## src/rtl/instr_control_fsm.sv

```systemverilog
// Instruction register, decoder and control FSM for the datapath.
// Captures a 16-bit instruction on load (only while idle), then sequences
// the register-fetch / ALU / status / writeback strobes for a small ISA
// subset: MOV imm, MOV reg, MVN, ADD, CMP, AND. Other encodings are
// decoded and dropped without touching the datapath.
module instr_control_fsm #(
    parameter logic [15:0] IR_RESET = 16'h0000
) (
    input  logic        clk,
    input  logic        reset,
    input  logic [15:0] in,
    input  logic        load,
    input  logic        s,
    output logic        w,
    output logic [2:0]  readnum,
    output logic [2:0]  writenum,
    output logic        write,
    output logic [1:0]  vsel,
    output logic        loada,
    output logic        loadb,
    output logic [1:0]  shift,
    output logic        asel,
    output logic        bsel,
    output logic [1:0]  ALUop,
    output logic        loadc,
    output logic        loads,
    output logic [15:0] sximm8,
    output logic [15:0] sximm5
);

    localparam logic [2:0] S_WAIT      = 3'd0;
    localparam logic [2:0] S_DECODE    = 3'd1;
    localparam logic [2:0] S_WRITE_IMM = 3'd2;
    localparam logic [2:0] S_GET_A     = 3'd3;
    localparam logic [2:0] S_GET_B     = 3'd4;
    localparam logic [2:0] S_COMPUTE   = 3'd5;
    localparam logic [2:0] S_WRITE_REG = 3'd6;

    // {opcode, op} encodings of the supported instructions
    localparam logic [4:0] I_MOV_IMM = 5'b110_10;
    localparam logic [4:0] I_MOV_REG = 5'b110_00;
    localparam logic [4:0] I_MVN     = 5'b101_11;
    localparam logic [4:0] I_ADD     = 5'b101_00;
    localparam logic [4:0] I_CMP     = 5'b101_01;
    localparam logic [4:0] I_AND     = 5'b101_10;

    logic [2:0]  state_q, state_d;
    logic [15:0] ir_q, ir_d;

    logic [4:0] opc_op;
    logic [1:0] op;
    logic [2:0] rn, rd, rm;
    logic [1:0] sh;
    logic       is_movreg, is_mvn, is_cmp;

    assign opc_op    = ir_q[15:11];
    assign op        = ir_q[12:11];
    assign rn        = ir_q[10:8];
    assign rd        = ir_q[7:5];
    assign sh        = ir_q[4:3];
    assign rm        = ir_q[2:0];
    assign is_movreg = (opc_op == I_MOV_REG);
    assign is_mvn    = (opc_op == I_MVN);
    assign is_cmp    = (opc_op == I_CMP);

    assign sximm8 = {{8{ir_q[7]}}, ir_q[7:0]};
    assign sximm5 = {{11{ir_q[4]}}, ir_q[4:0]};

    // IR captures only while idle, so load during execution cannot corrupt the decode
    always_comb begin
        ir_d = ir_q;
        if (state_q == S_WAIT && load) begin
            ir_d = in;
        end
    end

    // Next-state logic; s is only looked at in WAIT, so it is never queued
    always_comb begin
        state_d = state_q;
        case (state_q)
            S_WAIT: begin
                if (s) state_d = S_DECODE;
            end
            S_DECODE: begin
                case (opc_op)
                    I_MOV_IMM:                 state_d = S_WRITE_IMM;
                    I_MOV_REG, I_MVN:          state_d = S_GET_B;
                    I_ADD, I_CMP, I_AND:       state_d = S_GET_A;
                    default:                   state_d = S_WAIT;
                endcase
            end
            S_WRITE_IMM: state_d = S_WAIT;
            S_GET_A:     state_d = S_GET_B;
            S_GET_B:     state_d = S_COMPUTE;
            S_COMPUTE:   state_d = is_cmp ? S_WAIT : S_WRITE_REG;
            S_WRITE_REG: state_d = S_WAIT;
            default:     state_d = S_WAIT;
        endcase
    end

    // State and instruction registers; reset abandons any instruction in flight
    always_ff @(posedge clk or posedge reset) begin
        if (reset) begin
            state_q <= S_WAIT;
            ir_q    <= IR_RESET;
        end else begin
            state_q <= state_d;
            ir_q    <= ir_d;
        end
    end

    // Moore outputs decoded from the current state and the latched instruction
    always_comb begin
        w        = 1'b0;
        readnum  = 3'b000;
        writenum = 3'b000;
        write    = 1'b0;
        vsel     = 2'b00;
        loada    = 1'b0;
        loadb    = 1'b0;
        shift    = 2'b00;
        asel     = 1'b0;
        bsel     = 1'b0;
        ALUop    = 2'b00;
        loadc    = 1'b0;
        loads    = 1'b0;
        case (state_q)
            S_WAIT: begin
                w = 1'b1;
            end
            S_WRITE_IMM: begin
                write    = 1'b1;
                vsel     = 2'b10;
                writenum = rn;
            end
            S_GET_A: begin
                loada   = 1'b1;
                readnum = rn;
            end
            S_GET_B: begin
                loadb   = 1'b1;
                readnum = rm;
                shift   = sh;
            end
            S_COMPUTE: begin
                shift = sh;
                asel  = is_movreg | is_mvn;
                ALUop = is_movreg ? 2'b00 : op;
                loads = is_cmp;
                loadc = ~is_cmp;
            end
            S_WRITE_REG: begin
                write    = 1'b1;
                vsel     = 2'b00;
                writenum = rd;
            end
            default: begin
            end
        endcase
    end

endmodule

```

## config.mk

```make
export PLATFORM = asap7
export DESIGN_NAME = instr_control_fsm
export DESIGN_NICKNAME = d
export VERILOG_FILES = /design/src/rtl/instr_control_fsm.sv
export SDC_FILE = /design/constraint.sdc
export NUM_CORES = 1
export LEC_CHECK = 0
export ABC_CLOCK_PERIOD_IN_PS = 360
export BUFFER_PORTS_ARGS = -buffer_cell BUFx3_ASAP7_75t_R
export CORE_UTILIZATION = 35
export CORNER = BC
export CTS_BUF_LIST = BUFx4_ASAP7_75t_R
export DETAILED_ROUTE_END_ITERATION = 16
export GPL_ROUTABILITY_DRIVEN = 1
export HOLD_SLACK_MARGIN = 2.0
export PLACE_DENSITY = 0.63
export SYNTH_ARGS = -nofsm -noshare
export SYNTH_HDL_FRONTEND = slang
export SYNTH_SLANG_ARGS = --single-unit
```

## constraint.sdc

```tcl
# times in ps, capacitances in fF
create_clock -name clk -period 360 [get_ports clk]
set_input_delay 36 -clock clk [delete_from_list [all_inputs] [get_ports clk]]
set_output_delay 36 -clock clk [all_outputs]
set_load 1 [all_outputs]
```

## asap7_excerpts/config.mk

```make
# Excerpt of asap7/config.mk
# A value set with ?= is a default, which the design's own settings replace.
export DONT_USE_CELLS          = *x1p*_ASAP7* *xp*_ASAP7*
export DONT_USE_CELLS          += SDF* ICG*
export IO_PLACER_H             ?= M4
export IO_PLACER_V             ?= M5
export MIN_ROUTING_LAYER       ?= M2
export MIN_CLK_ROUTING_LAYER   ?= M4
export MAX_ROUTING_LAYER       ?= M7
```

## asap7_excerpts/tech.lef

```lef
# Excerpt of asap7/lef/asap7_tech_1x_201209.lef
LAYER M1
  TYPE ROUTING ;
  DIRECTION VERTICAL ;
  PITCH 0.036 ;
  WIDTH 0.018 ;
END M1
LAYER M2
  TYPE ROUTING ;
  DIRECTION HORIZONTAL ;
  WIDTH 0.018 ;
  PITCH 0.045 0.036 ;
END M2
LAYER M3
  TYPE ROUTING ;
  DIRECTION VERTICAL ;
  PITCH 0.036 ;
  WIDTH 0.018 ;
END M3
LAYER M4
  TYPE ROUTING ;
  DIRECTION HORIZONTAL ;
  PITCH 0.048 ;
  WIDTH 0.024 ;
END M4
LAYER M5
  TYPE ROUTING ;
  DIRECTION VERTICAL ;
  PITCH 0.048 ;
  WIDTH 0.024 ;
END M5
LAYER M6
  TYPE ROUTING ;
  DIRECTION HORIZONTAL ;
  PITCH 0.064 ;
  WIDTH 0.032 ;
END M6
LAYER M7
  TYPE ROUTING ;
  DIRECTION VERTICAL ;
  PITCH 0.064 ;
  WIDTH 0.032 ;
  TYPE ROUTING ;
  DIRECTION VERTICAL ;
END M7
# Excerpt of asap7/lef/asap7sc7p5t_28_R_1x_220121a.lef
SITE asap7sc7p5t
  CLASS CORE ;
  SIZE 0.054 BY 0.270 ;
END asap7sc7p5t
```

## asap7_excerpts/setRC.tcl

```tcl
# Excerpt of asap7/setRC.tcl
# Resistance in kohm and capacitance in fF, per um of wire. Final timing uses extracted values instead.
set_layer_rc -layer M2 -resistance 4.62311E-02 -capacitance 1.84542E-01
set_layer_rc -layer M3 -resistance 3.63251E-02 -capacitance 1.53955E-01
set_layer_rc -layer M4 -resistance 2.03083E-02 -capacitance 1.89434E-01
set_layer_rc -layer M5 -resistance 1.93005E-02 -capacitance 1.71593E-01
set_layer_rc -layer M6 -resistance 1.18619E-02 -capacitance 1.76146E-01
set_layer_rc -layer M7 -resistance 1.25311E-02 -capacitance 1.47030E-01
set_wire_rc -signal -resistance 3.23151E-02 -capacitance 1.73323E-01
set_wire_rc -clock -resistance 5.13971E-02 -capacitance 1.44549E-01
```

## asap7_excerpts/cells.lib

```liberty
/* Parts of the Liberty data used for synthesis and timing (excerpt, values as in the source).
   Cells: for some kinds of gate, the type with the most total area after synthesis of run 1. It
   also covers part of the worst setup path after synthesis of run 1. Delay tables are given for
   some arcs of that path, cut to the rows and columns near its slews and loads. Further tables are
   examples, with their first few index points only. Units and nominal conditions, the same in each
   file, are given once. Other cells, attributes and tables are omitted. */
/* asap7/lib/NLDM/asap7sc7p5t_AO_RVT_FF_nldm_211120.lib.gz */
library (asap7sc7p5t_AO_RVT_FF_nldm_211120) {
  delay_model : table_lookup;
  capacitive_load_unit (1,ff);
  leakage_power_unit : "1pW";
  time_unit : "1ps";
  voltage_unit : "1V";
  nom_temperature : 0;
  nom_voltage : 0.77;
  operating_conditions (PVT_0P77V_0C) {
    process : 1;
    temperature : 0;
    voltage : 0.77;
  }
  cell (AO21x1_ASAP7_75t_R) {
    area : 0.08748;
    leakage_power () {
      value : 82.0151;
    }
    pin (Y) {
      direction : output;
      function : "(A1 * A2) + (B)";
    }
    pin (A1) {
      direction : input;
      capacitance : 0.620008;
    }
    pin (A2) {
      direction : input;
      capacitance : 0.634173;
    }
    pin (B) {
      direction : input;
      capacitance : 0.634463;
    }
  }
}
/* asap7/lib/NLDM/asap7sc7p5t_INVBUF_RVT_FF_nldm_220122.lib.gz */
library (asap7sc7p5t_INVBUF_RVT_FF_nldm_211120) {
  cell (BUFx2_ASAP7_75t_R) {
    area : 0.0729;
    leakage_power () {
      value : 86.9786;
    }
    pin (Y) {
      direction : output;
      function : "A";
    }
    pin (A) {
      direction : input;
      capacitance : 0.577042;
    }
  }
}
/* asap7/lib/NLDM/asap7sc7p5t_OA_RVT_FF_nldm_211120.lib.gz */
library (asap7sc7p5t_OA_RVT_FF_nldm_211120) {
  cell (OA21x2_ASAP7_75t_R) {
    area : 0.10206;
    leakage_power () {
      value : 118.393;
    }
    pin (Y) {
      direction : output;
      function : "(A1 * B) + (A2 * B)";
    }
    pin (A1) {
      direction : input;
      capacitance : 0.618357;
    }
    pin (A2) {
      direction : input;
      capacitance : 0.64849;
    }
    pin (B) {
      direction : input;
      capacitance : 0.636321;
    }
  }
}
/* asap7/lib/NLDM/asap7sc7p5t_SIMPLE_RVT_FF_nldm_211120.lib.gz */
library (asap7sc7p5t_SIMPLE_RVT_FF_nldm_250407) {
  lu_table_template (delay_template_7x7) {
    variable_1 : input_net_transition;
    variable_2 : total_output_net_capacitance;
  }
  cell (AND4x1_ASAP7_75t_R) {
    area : 0.10206;
    pin (Y) {
      direction : output;
      function : "(A * B * C * D)";
      timing () {
        related_pin : "D";
        timing_sense : positive_unate;
        timing_type : combinational;
        cell_rise (delay_template_7x7) {
          index_1 ("5, 10, 20, 40");
          index_2 ("0.72, 1.44");
          values ( \
            "21.5407, 24.4278", \
            "22.1376, 25.022", \
            "23.1777, 26.0617", \
            "24.6138, 27.5692" \
          );
        }
      }
    }
    pin (A) {
      direction : input;
      capacitance : 0.65759;
    }
    pin (B) {
      direction : input;
      capacitance : 0.613859;
    }
    pin (C) {
      direction : input;
      capacitance : 0.612111;
    }
    pin (D) {
      direction : input;
      capacitance : 0.630056;
    }
  }
  cell (NAND2x1_ASAP7_75t_R) {
    area : 0.08748;
    pin (Y) {
      direction : output;
      function : "(!A) + (!B)";
      timing () {
        related_pin : "A";
        timing_sense : negative_unate;
        timing_type : combinational;
        cell_rise (delay_template_7x7) {
          index_1 ("10, 20, 40");
          index_2 ("0.72, 1.44, 2.88");
          values ( \
            "9.39398, 11.4082, 15.3268", \
            "12.2943, 14.6909, 18.764", \
            "16.4925, 19.5726, 24.8797" \
          );
        }
      }
    }
    pin (A) {
      direction : input;
      capacitance : 1.07898;
    }
    pin (B) {
      direction : input;
      capacitance : 1.08055;
    }
  }
  cell (OR2x2_ASAP7_75t_R) {
    area : 0.08748;
    pin (Y) {
      direction : output;
      function : "(A) + (B)";
      timing () {
        related_pin : "A";
        timing_sense : positive_unate;
        timing_type : combinational;
        cell_fall (delay_template_7x7) {
          index_1 ("20, 40");
          index_2 ("1.44, 2.88");
          values ( \
            "20.041, 22.4971", \
            "23.4809, 26.0188" \
          );
        }
      }
    }
    pin (A) {
      direction : input;
      capacitance : 0.574119;
    }
    pin (B) {
      direction : input;
      capacitance : 0.572042;
    }
  }
  cell (OR4x1_ASAP7_75t_R) {
    area : 0.10206;
    pin (Y) {
      direction : output;
      function : "(A) + (B) + (C) + (D)";
      timing () {
        related_pin : "D";
        timing_sense : positive_unate;
        timing_type : combinational;
        cell_fall (delay_template_7x7) {
          index_1 ("5, 10, 20");
          index_2 ("0.72, 1.44, 2.88");
          values ( \
            "25.4774, 28.3551, 33.0621", \
            "26.2724, 29.148, 33.85", \
            "27.7786, 30.6621, 35.3639" \
          );
        }
      }
    }
    pin (A) {
      direction : input;
      capacitance : 0.65693;
    }
    pin (B) {
      direction : input;
      capacitance : 0.613645;
    }
    pin (C) {
      direction : input;
      capacitance : 0.612334;
    }
    pin (D) {
      direction : input;
      capacitance : 0.630443;
    }
  }
}
/* asap7/lib/NLDM/asap7sc7p5t_SEQ_RVT_FF_nldm_220123.lib */
library (asap7sc7p5t_SEQ_RVT_FF_nldm_220123) {
  lu_table_template (delay_template_7x7) {
    variable_1 : input_net_transition;
    variable_2 : total_output_net_capacitance;
  }
  power_lut_template (passive_power_template_7x1) {
    variable_1 : input_transition_time;
  }
  cell (DFFASRHQNx1_ASAP7_75t_R) {
    area : 0.37908;
    leakage_power () {
      value : 190.671;
    }
    pin (QN) {
      direction : output;
      function : "IQN";
      timing () {
        related_pin : "CLK";
        timing_sense : non_unate;
        timing_type : rising_edge;
        cell_fall (delay_template_7x7) {
          index_1 ("5, 10, 20");
          index_2 ("1.44, 2.88, 5.76");
          values ( \
            "40.4407, 46.7566, 56.3899", \
            "41.9779, 48.2945, 57.9249", \
            "44.7739, 51.0991, 60.73" \
          );
        }
      }
    }
    pin (CLK) {
      direction : input;
      capacitance : 0.503152;
      internal_power () {
        when : "(!D * !RESETN * !SETN * !QN)";
        rise_power (passive_power_template_7x1) {
          index_1 ("5, 10, 20");
          values ( \
            "0.3345, 0.32966, 0.324972" \
          );
        }
      }
    }
    pin (D) {
      direction : input;
      capacitance : 0.623429;
    }
    pin (RESETN) {
      direction : input;
      capacitance : 0.802909;
    }
    pin (SETN) {
      direction : input;
      capacitance : 1.16446;
    }
    ff (IQN,IQNN) {
      clear : "!SETN";
      clocked_on : "CLK";
      next_state : "!D";
      preset : "!RESETN";
    }
  }
}
```

The excerpt's cells in the synthesized netlist of run 1:

Cells by type
* DFFASRHQNx1: count 19, area of all instances 7.203 µm²
* BUFx2: count 37, area of all instances 2.697 µm²
* OA21x2: count 19, area of all instances 1.939 µm²
* AO21x1: count 15, area of all instances 1.312 µm²
* NAND2x1: count 9, area of all instances 0.787 µm²
* AND4x1: count 2, area of all instances 0.204 µm²
* OR4x1: count 1, area of all instances 0.102 µm²
* OR2x2: count 1, area of all instances 0.087 µm²
* types not in the excerpt (18): count 51, area of all instances 4.301 µm²
* all cells: count 154, area of all instances 18.633 µm²

Worst setup path after synthesis of run 1, arc by arc:

OpenSTA, ideal clock, no wires.

* path type: reg-to-output
* launch clock arrival: 0.0 ps

Arcs
* DFFASRHQNx1: pins CLK -> QN, edge in and out rise -> fall, slew at the input 0.0 ps, load capacitance 3.48 fF, arc delay 47.2 ps
* OR2x2: pins A -> Y, edge in and out fall -> fall, slew at the input 29.7 ps, load capacitance 1.84 fF, arc delay 22.4 ps
* OR4x1: pins D -> Y, edge in and out fall -> fall, slew at the input 9.5 ps, load capacitance 1.05 fF, arc delay 27.5 ps
* NAND2x1: pins A -> Y, edge in and out fall -> rise, slew at the input 11.7 ps, load capacitance 1.17 fF, arc delay 11.2 ps
* AND4x1: pins D -> Y, edge in and out rise -> rise, slew at the input 13.1 ps, load capacitance 1.00 fF, arc delay 23.6 ps

* data arrival time: 131.9 ps
* required time: 324.0 ps
* path slack: 192.1 ps

==> results.md, run 1 <==
- Area of the multi-input gates: 7.29 um2
- M4 wire len: 48 um
- Total area of sequential cells: 7.20 um2
- Vias per inst: about 5.4
- Crit path time final: about 260 ps
- Worst slew pin tran: approximately 120 ps
- Delay-heaviest family, CP: flip-flops
- DRC Markers: 0
- Critical Path Max Stage Delay: 83 ps
- Commonest non-fill, non-tap cell in the layout: BUFx3
- Clk buf depth: 2
- FILL cells: just under 300
- CP Cell Sequence: INVx1 -> OR3x1 -> OAI22x1 -> BUFx3
- Core ar.: 50.8 um2
- Seq/Total Area, Yosys: 38.7%
- Leakage power: 13.2 nW
- CP bufs+invs: 2
- Post-Synthesis Cells: 154
- Avg Cell Area, Syn: between 0.1 and 0.15 um2
- Nets: roughly 230
- Placed Instances: 253
- Die Y: 9.30 um
- Crit-path max FO: 17
- Status: completed
- Die area: 86.4 um2
- R2R cell count: 4
- Final Skew: 1.45 ps
- Ys Warns: 1
- Syn Std Cell Area: 18.6 um2
- Post-DP Area: 23.8 um2
- CTS tree: done
- IO Count: just over 70
- Worst skew pair latency: 38 ps
- Slowest CP cell: DFFASRHQNx1
- Post-synth top flop: DFFASRHQNx1
- Post-DRT Antenna Nets: 0
- Non-Filler Instances: roughly 260
- CP Depth: 4
- Drt wl/cell: 1.55 um
- Initial core utilization: 36.7%
- Area grow syn2layout: 30.0%
- Max transition margin: 63.2%
- Worst setup SP type: flip-flop
- Commonest cells after routing, fill and taps aside: 69 x BUFx3, 19 x OA21x2, 19 x DFFASRHQNx1, 19 x TIEHIx1, 17 x INVx1
- Final wirelength: 399 um
- Netlist cell types: 26
- Reg2reg end: ir_q[8]$_DFFE_PP0P_
- Overall routing resource usage: 5.47%
- Vias in the first global route: 1344
- Ratio of final minimum period to clock period: 72.0%
- CP startpoint: state_q[2]$_DFFE_PP0P_
- CTS resizes: 0
- DP HPWL: 321 um
- Gpl congestion: 0.535
- Share of layout cells above drive strength 1: about half
- Clk sink count: 19
- PwrDens: 25400 nW/um2
- Synth async-reset ratio: 100%
- CTS Hold Bufs: 0
- CP Data Required Time: 324 ps
- Hold Vio Cnt, Final: 0
- Num rows: 26
- Worst Path Arrival: 223 ps
- Critical Path End Type: output pin
- Drt pass-1 iters: 2
- Hold WC Path Type: input pin to flip-flop
- M3 WL: about 170 um
- Postcts setup bufs: 0
- Clock Tree Root: BUFx4
- Clk slew on worst S/H paths: ~16 ps
- Antenna Cells: 0
- Setup crit end: readnum[1]
- Final setup fails: 0
- CTS H-tree depth: 1
- Initial DRC count: 25
- RSZ-0062 raised after global routing: false
- First-pass GRT wire length: 599 um
- Max Clock Freq: 3860 MHz
- MaxCap Viol Count: 0
- Crit Path Class: flip-flop to output pin
- Slew Limit Fails: 0
- Port Buf Inserts: approximately 70
- #FFs+latches synth: 19
- Fin area: 24.2 um2
- RR Startpoint: state_q[2]$_DFFE_PP0P_
- TritonCTS Buffers: 3
- Reg2Reg Setup Slack: 158 ps
- Via Count: 1390
- Largest net degree at the start of global routing: 20
- Final TNS setup: 0 ps
- Gr ovfl total: 0
- Max VDD drop: about 0.0036 V
- Die width: approximately 9.3 um
- M2 Wirelength: between 150 and 200 um
[synth_stat cells, types with 2 or more instances]
master / count / area share [%]
AND3x1: 5 / 2.3
AND4x1: 2 / 1.1
AO21x1: 15 / 7.0
BUFx2: 37 / 14
BUFx6f: 2 / 1.6
DFFASRHQNx1: 19 / 39
INVx1: 17 / 4.0
INVx2: 2 / 0.63
NAND2x1: 9 / 4.2
NOR2x1: 3 / 1.4
OA211x2: 4 / 2.5
OA21x2: 19 / 10
OAI22x1: 3 / 2.3
OR3x1: 4 / 1.9
OR5x1: 2 / 1.3
[per-layer routing]
metal,GRT usage [%],up-vias
M3,9.37,89
M4,3.14,37
M2,11.2,707
M5,3.48,2
M7,0,-
M6,0,0
M1,-,555
[stage by stage]
stage	hold slack (ps)	setup slack, ps	total power [mW]	util, %
global route	8.34	93.0	0.639	47.7
CTS	9.04	100	0.622	47.7
global placement	51.5	146	0.570	46.9
floorplan	40.9	192	0.500	-
detailed placement	51.6	143	0.571	46.9
finish	9.44	101	0.615	47.7
[logic make-up (layout without fill, tap and decap cells)]
kind of cell | count (synthesis) | count (layout) | share of synthesized area [%]
AO/OA/AOI/OAI | 41 | 41 | 22.3
buffers and inverters | 60 | 92 | 21.8
flip-flops | 19 | 19 | 38.7
other | 2 | 21 | 0.469
AND/OR/NAND/NOR | 32 | 32 | 16.8
[registers in the layout, indices dropped and copies added, names as in the netlist]
| signal | cells |
|---|---|
| ir_q | 16 |
| state_q | 3 |
[report_power, final]
group	switching, mW	internal (mW)	leakage (nW)	total, mW
Combinational	0.159	0.218	10.6	0.377
Sequential	0.0483	0.139	2.29	0.187
Clock	0.0243	0.0266	0.304	0.0509
Total	0.232	0.383	13.2	0.615
[worst min path at each step]
stage                     startpoint                   end  slack (ps)  depth (start not counted)
after floorplan               in[11]  ir_q[11]$_DFFE_PP0P_          41                          1
after global placement         in[4]   ir_q[4]$_DFFE_PP0P_          52                          2
after detailed placement      in[13]  ir_q[13]$_DFFE_PP0P_          52                          2
after CTS                     in[13]  ir_q[13]$_DFFE_PP0P_           9                          2
after global routing          in[13]  ir_q[13]$_DFFE_PP0P_           8                          2
final                         in[13]  ir_q[13]$_DFFE_PP0P_           9                          2
[final cells by class]
type | instances | area share, %
Sequential cell | 19 | 29.7
Tie cell | 21 | 3.79
Multi-Input combinational cell | 73 | 30.1
Clock buffer | 4 | 1.68
Timing Repair Buffer | 69 | 24.9
Tap cell | 52 | 6.26
Inverter | 19 | 3.55
(Power assumes the default switching activity.)
==> run 2: changes to the inputs <==
ABC_CLOCK_PERIOD_IN_PS = 270   (was 360)
clock period = 270 ps   (was 360 ps; I/O delays follow)
==> results.md, run 2 (synthesis results as in run 1) <==
- Status: completed
- Drt wl/cell: 1.54 um (-1.0%)
- Die area: 86.4 um2 (unchanged)
- Hold Vio Cnt, Final: 0 (unchanged)
- Worst Path Arrival: 195 ps (-29 ps)
- DRC Markers: 0 (unchanged)
- Crit Path Class: flip-flop to output pin
- CTS resizes: 0 (unchanged)
- Slew Limit Fails: 0 (unchanged)
- Post-DP Area: 23.9 um2 (+0.37%)
- Max transition margin: 62.7% (-0.50 points)
- Share of layout cells above drive strength 1: 54.1% (+3.8 points)
- TritonCTS Buffers: 3 (unchanged)
- Num rows: 26 (unchanged)
- Postcts setup bufs: 0 (unchanged)
- DP HPWL: 325 um (+1.2%)
- R2R cell count: 3 (-1)
- M3 WL: 175 um (+4.2%)
- RSZ-0062 raised after global routing: false
- Final setup fails: 0 (unchanged)
- MaxCap Viol Count: 0 (unchanged)
- Critical Path End Type: output pin
- M4 usage in global routing: 3.05% (-0.094 points)
- Max VDD drop: 0.00537 V (+50%)
- Hold WC Path Type: input pin to flip-flop
- First-pass GRT wire length: 674 um (+13%)
- Worst skew pair latency: 38 ps (about the same)
- Crit path time final: 222 ps
- M2 Wirelength: 161 um (+6.6%)
- PwrDens: 32400 nW/um2 (+28%)
- Die width: 9.30 um (unchanged)
- Core ar.: 50.8 um2 (unchanged)
- M4 wire len: 57 um (+19%)
- Slowest CP cell: DFFASRHQNx1
- CP bufs+invs: 1 (-1)
- Area grow syn2layout: 36.5%
- Antenna Cells: 0 (unchanged)
- Commonest cells after routing, fill and taps aside: 70 x BUFx3, 19 x OA21x2, 19 x DFFASRHQNx1, 19 x TIEHIx1, 17 x INVx1
- Hold Path Cell Cnt: 3 (+1)
- Via Count: 1514 (+8.9%)
- Vias in the first global route: 1468 (+9.2%)
- Fin area: 25.4 um2 (+5.0%)
- Gpl congestion: 0.521 (-2.6%)
- Final wirelength: 421 um (+5.5%)
- Max Clock Freq: 4510 MHz
- Clk slew on worst S/H paths: 17 ps (about the same)
- Ratio of final minimum period to clock period: about 82%
- Delay-heaviest family, CP: simple AND/OR/NAND/NOR gates
- Post-DRT Antenna Nets: 0 (unchanged)
- Drt pass-1 iters: 2 (unchanged)
- CTS H-tree depth: 1 (unchanged)
- Clk buf depth: 2 (unchanged)
- M2 usage: 13.0% (+1.8 points)
- Clk sink count: 19 (unchanged)
- Initial DRC count: 27 (+8.0%)
- CP Data Required Time: 243 ps (-81 ps)
- Final TNS setup: 0 ps (unchanged)
- Critical Path Max Stage Delay: 54 ps (-29 ps)
- Die Y: 9.30 um (unchanged)
- Gr busiest metal: M2
- Initial core utilization: 36.7% (unchanged)
- Final Skew: 1.72 ps (+0.266 ps)
- CTS Hold Bufs: 16 (+16)
- CP Depth: 5 (+1)
- Clock Tree Root: BUFx4
- Nets: 243 (+7.5%)
- Port Buf Inserts: 69 (unchanged)
- Vias per inst: 5.53 (+2.2%)
- IO Count: 72 (unchanged)
- Crit-path max FO: 5 (-12)
- Worst setup SP type: flip-flop
- Gr ovfl total: 0 (unchanged)
- Biggest regs: ir_q (16), state_q (3)
- CTS tree: done
- Largest register by flop count: ir_q
- Overall routing resource usage: 6.04% (+0.57 points)
- Largest net degree at the start of global routing: 20 (unchanged)
- Max reg flops: 16 (unchanged)
- Leakage power: 14.0 nW (+5.9%)
- Routing usage on M3: 10.5% (+1.1 points)
- Commonest non-fill, non-tap cell in the layout: BUFx3
- CP Cell Sequence: OR2x2 -> OR4x1 -> NAND2x1 -> AND4x1 -> BUFx3
- Worst slew pin tran: 119 ps (+1.59 ps)
==> run 2: layer usage <==
metal | share of wire [%] | vias up
M7 | 0 | -
M6 | 0 | 0
M5 | 6.4 | 2
M4 | 14 | 37
M3 | 42 | 120
M2 | 38 | 766
M1 | - | 589
==> run 2: power by group <==
group	leakage, nW	switching, mW	internal, mW
sequential	2.29	0.0584	0.185
combinational	11.4	0.222	0.296
clock	0.261	0.0347	0.0280
total	14.0	0.315	0.510
==> run 2: worst paths after layout <==
path	start	end	slack (ps)
min in group asynchronous	reset	ir_q[1]$_DFFE_PP0P_	14
worst min register to register	ir_q[9]$_DFFE_PP0P_	ir_q[9]$_DFFE_PP0P_	55
worst max-delay path	ir_q[11]$_DFFE_PP0P_	asel	48
max in group asynchronous	reset	ir_q[15]$_DFFE_PP0P_	237
worst min-delay path	in[6]	ir_q[6]$_DFFE_PP0P_	12
worst max register to register	state_q[1]$_DFFE_PP0P_	ir_q[12]$_DFFE_PP0P_	85
==> run 2: tightest hold or removal path: cells and delay by family <==
| family | cells | cell delay (ps) |
|---|---|---|
| AO/OA/AOI/OAI | 1 | 15 |
| buffers and inverters | 2 | 22 |
==> run 2: through the flow <==
| step | hold slack (ps) | instances | util, % | worst slack (ps) | total power, mW |
|---|---|---|---|---|---|
| after global placement | 42.5 | 254 | 47.1 | 87.8 | 0.763 |
| final | 11.7 | 274 | 50.1 | 48.4 | 0.824 |
| after CTS | 11.1 | 274 | 50.1 | 48.0 | 0.832 |
| after detailed placement | 42.6 | 254 | 47.1 | 88.4 | 0.765 |
| after floorplan | 31.9 | 173 | - | 111 | 0.667 |
| after global routing | 11.2 | 274 | 50.1 | 40.4 | 0.860 |
==> run 2: final cells by class <==
cell class              instances  area, um2
clock buffers                   3      0.306
clock inverters                 1     0.0583
fillers                       292       25.4
inverters                      19      0.860
multi-input cells              73       7.29
flip-flops and latches         19       7.20
well taps                      52       1.52
tie cells                      21      0.919
repair buffers                 86       7.29
==> run 3: changes to the inputs <==
ABC_CLOCK_PERIOD_IN_PS = 203   (was 270)
PLACE_DENSITY = 0.65   (was 0.63)
clock period = 203 ps   (was 270 ps; I/O delays follow)
==> results.md, run 3 (synthesis results as in run 1) <==
- Initial DRC count: 25 (-7.4%)
- Commonest non-fill, non-tap cell in the layout: BUFx3
- Slowest CP cell: DFFASRHQNx1
- Clock Tree Root: BUFx4
- Nets: 251 (+3.3%)
- IO Count: 72 (unchanged)
- Initial core utilization: 36.7% (unchanged)
- Slew Limit Fails: 0 (unchanged)
- Gr ovfl total: 0 (unchanged)
- Final wirelength: 427 um (+1.4%)
- WHS: 5.85 ps (-5.89 ps)
- PwrDens: 43900 nW/um2 (+36%)
- Die width: 9.30 um (unchanged)
- Drt wl/cell: 1.51 um (-1.5%)
- Vias per inst: 5.48 (-0.85%)
- CP bufs+invs: 1 (unchanged)
- Clk slew on worst S/H paths: 16 ps (about the same)
- DRC Markers: 0 (unchanged)
- Worst Path Arrival: 184 ps (-11 ps)
- Crit path time final: 204 ps
- Area grow syn2layout: 40.8%
- DP HPWL: 333 um (+2.7%)
- Vias in the first global route: 1486 (+1.2%)
- Largest net degree at the start of global routing: 20 (unchanged)
- Switching power: 0.429 mW (+36%)
- Final WS setup: -1.24 ps (-49.7 ps)
- Ratio of final minimum period to clock period: 101%
- Worst skew pair latency: 38 ps (about the same)
- MaxCap Viol Count: 0 (unchanged)
- CP Data Required Time: 183 ps (-60 ps)
- Via Count: 1545 (+2.0%)
- Core ar.: 50.8 um2 (unchanged)
- Max Clock Freq: a little under 5000 MHz
- CP Cell Sequence: OR2x2 -> OR4x1 -> NAND2x1 -> AND4x1 -> BUFx3
- Largest register by flop count: ir_q
- Port Buf Inserts: 69 (unchanged)
- First-pass GRT wire length: 663 um (-1.6%)
- Non-Filler Instances: 282 (+2.9%)
- Crit-path max FO: 3 (-2)
- Post-DRT Antenna Nets: 0 (unchanged)
- Hold Vio Cnt, Final: 0 (unchanged)
- Worst slew pin tran: 118 ps (-1.19 ps)
- Num rows: 26 (unchanged)
- Max transition margin: 63.1% (+0.37 points)
- Internal power: 0.723 mW (+42%)
- Clk sink count: 19 (unchanged)
- Commonest cells after routing, fill and taps aside: 78 x BUFx3, 19 x OA21x2, 19 x DFFASRHQNx1, 19 x TIEHIx1
- Antenna Cells: 0 (unchanged)
- Final core area utilization: 51.6% (+1.5 points)
- CTS H-tree depth: 1 (unchanged)
- Delay-heaviest family, CP: simple AND/OR/NAND/NOR gates
- Crit Path Class: flip-flop to output pin
- Clk buf depth: 2 (unchanged)
- Die area: 86.4 um2 (unchanged)
- Share of layout cells above drive strength 1: 57.0% (+2.9 points)
- Max VDD drop: 0.00658 V (+22%)
- Biggest regs: ir_q (16), state_q (3)
- Hold WC Path Type: input pin to flip-flop
- Critical Path End Type: output pin
- Gpl congestion: 0.522 (about the same)
- Leakage power: 14.8 nW (+6.0%)
- Worst setup SP type: flip-flop
- Final setup fails: 1 (+1)
- RSZ-0062 raised after global routing: true
- Final Skew: 1.78 ps (+0.0597 ps)
- Comb pwr share: 65.9% (+3.0 points)
- Placed Instances: 256 (+0.79%)
- Overall routing resource usage: 5.96% (-0.085 points)
- Violated checks: negative setup slack
- Critical Path Max Stage Delay: 50 ps (-5 ps)
- Status: finished with violations
- Max reg flops: 16 (unchanged)
- Drt pass-1 iters: 4 (+2)
- CTS tree: done
- Seq pwr share: 26.2% (-3.3 points)
- Proportion of power drawn by the clock network: 7.9% (+0.3 points)
- Sw Ratio: 37.3% (-0.94 points)
- Die Y: 9.30 um (unchanged)
- TritonCTS Buffers: 3 (unchanged)
[run 3: cell type report]
| cell class | instances | area (um2) |
|---|---|---|
| clock buffer | 4 | 0.408 |
| fill | 314 | 24.6 |
| inverter | 19 | 0.875 |
| multi-input combinational | 73 | 7.32 |
| sequential | 19 | 7.20 |
| tap | 52 | 1.52 |
| tie | 21 | 0.919 |
| timing repair buffer | 94 | 7.99 |
[run 3: stage by stage]
step	instance area [um2]	total power, mW	setup WS [ps]	TNS (ps)
2_1_floorplan	19.5	0.887	50.8	0
5_1_grt	26.2	1.19	-4.75	-4.75
4_1_cts	26.1	1.15	-0.355	-0.355
3_5_place_dp	24.1	1.03	32.3	0
3_3_place_gp	24.1	1.02	33.1	0
6_report	26.2	1.15	-1.24	-1.24
[run 3: timing repair]
| item | 4_1_cts | 5_1_grt |
|---|---|---|
| pin swaps | 2 | 0 |
| gates cloned | 0 | 0 |
| endpoints found under the setup margin | 5 | 4 |
| resized for setup | 1 | 2 |
| setup buffers | 5 | 1 |
| hold buffers | 16 | 0 |
| hold endpoints to repair | 16 | 0 |
[run 3: routing by layer]
layer,share of wire (%),routed length [um],vias up,global-route usage [%]
M4,9.8,42,47,3.05
M5,8.0,34,0,3.13
M6,0,0,0,0
M2,36,152,792,11.4
M7,0,0,-,0
M1,-,-,605,-
M3,46,198,101,11.7
[run 3: power groups by stage]
| stage | combinational [mW] | sequential (mW) | clock, mW |
|---|---|---|---|
| after CTS | 0.758 | 0.303 | 0.0910 |
| after global placement | 0.705 | 0.316 | 0 |
| after floorplan | 0.587 | 0.299 | 0 |
| after global routing | 0.793 | 0.307 | 0.0942 |
| final | 0.759 | 0.302 | 0.0911 |
| after detailed placement | 0.709 | 0.318 | 0 |
[run 3: worst paths after layout]
kind | depth (start not counted) | startpoint | to | slack (ps)
worst max-delay path | 5 | ir_q[12]$_DFFE_PP0P_ | asel | -1
worst min-delay path | 3 | in[10] | ir_q[10]$_DFFE_PP0P_ | 6
worst max register to register | 5 | state_q[0]$_DFFE_PP0P_ | ir_q[8]$_DFFE_PP0P_ | 31
worst min register to register | 2 | ir_q[10]$_DFFE_PP0P_ | ir_q[10]$_DFFE_PP0P_ | 55
max in group asynchronous | 2 | reset | state_q[2]$_DFFE_PP0P_ | 177
min in group asynchronous | 2 | reset | ir_q[4]$_DFFE_PP0P_ | 7
[run 3: worst min-delay path: stages]
cell	delay, ps
BUFx2	10
BUFx3	11
OA21x2	15
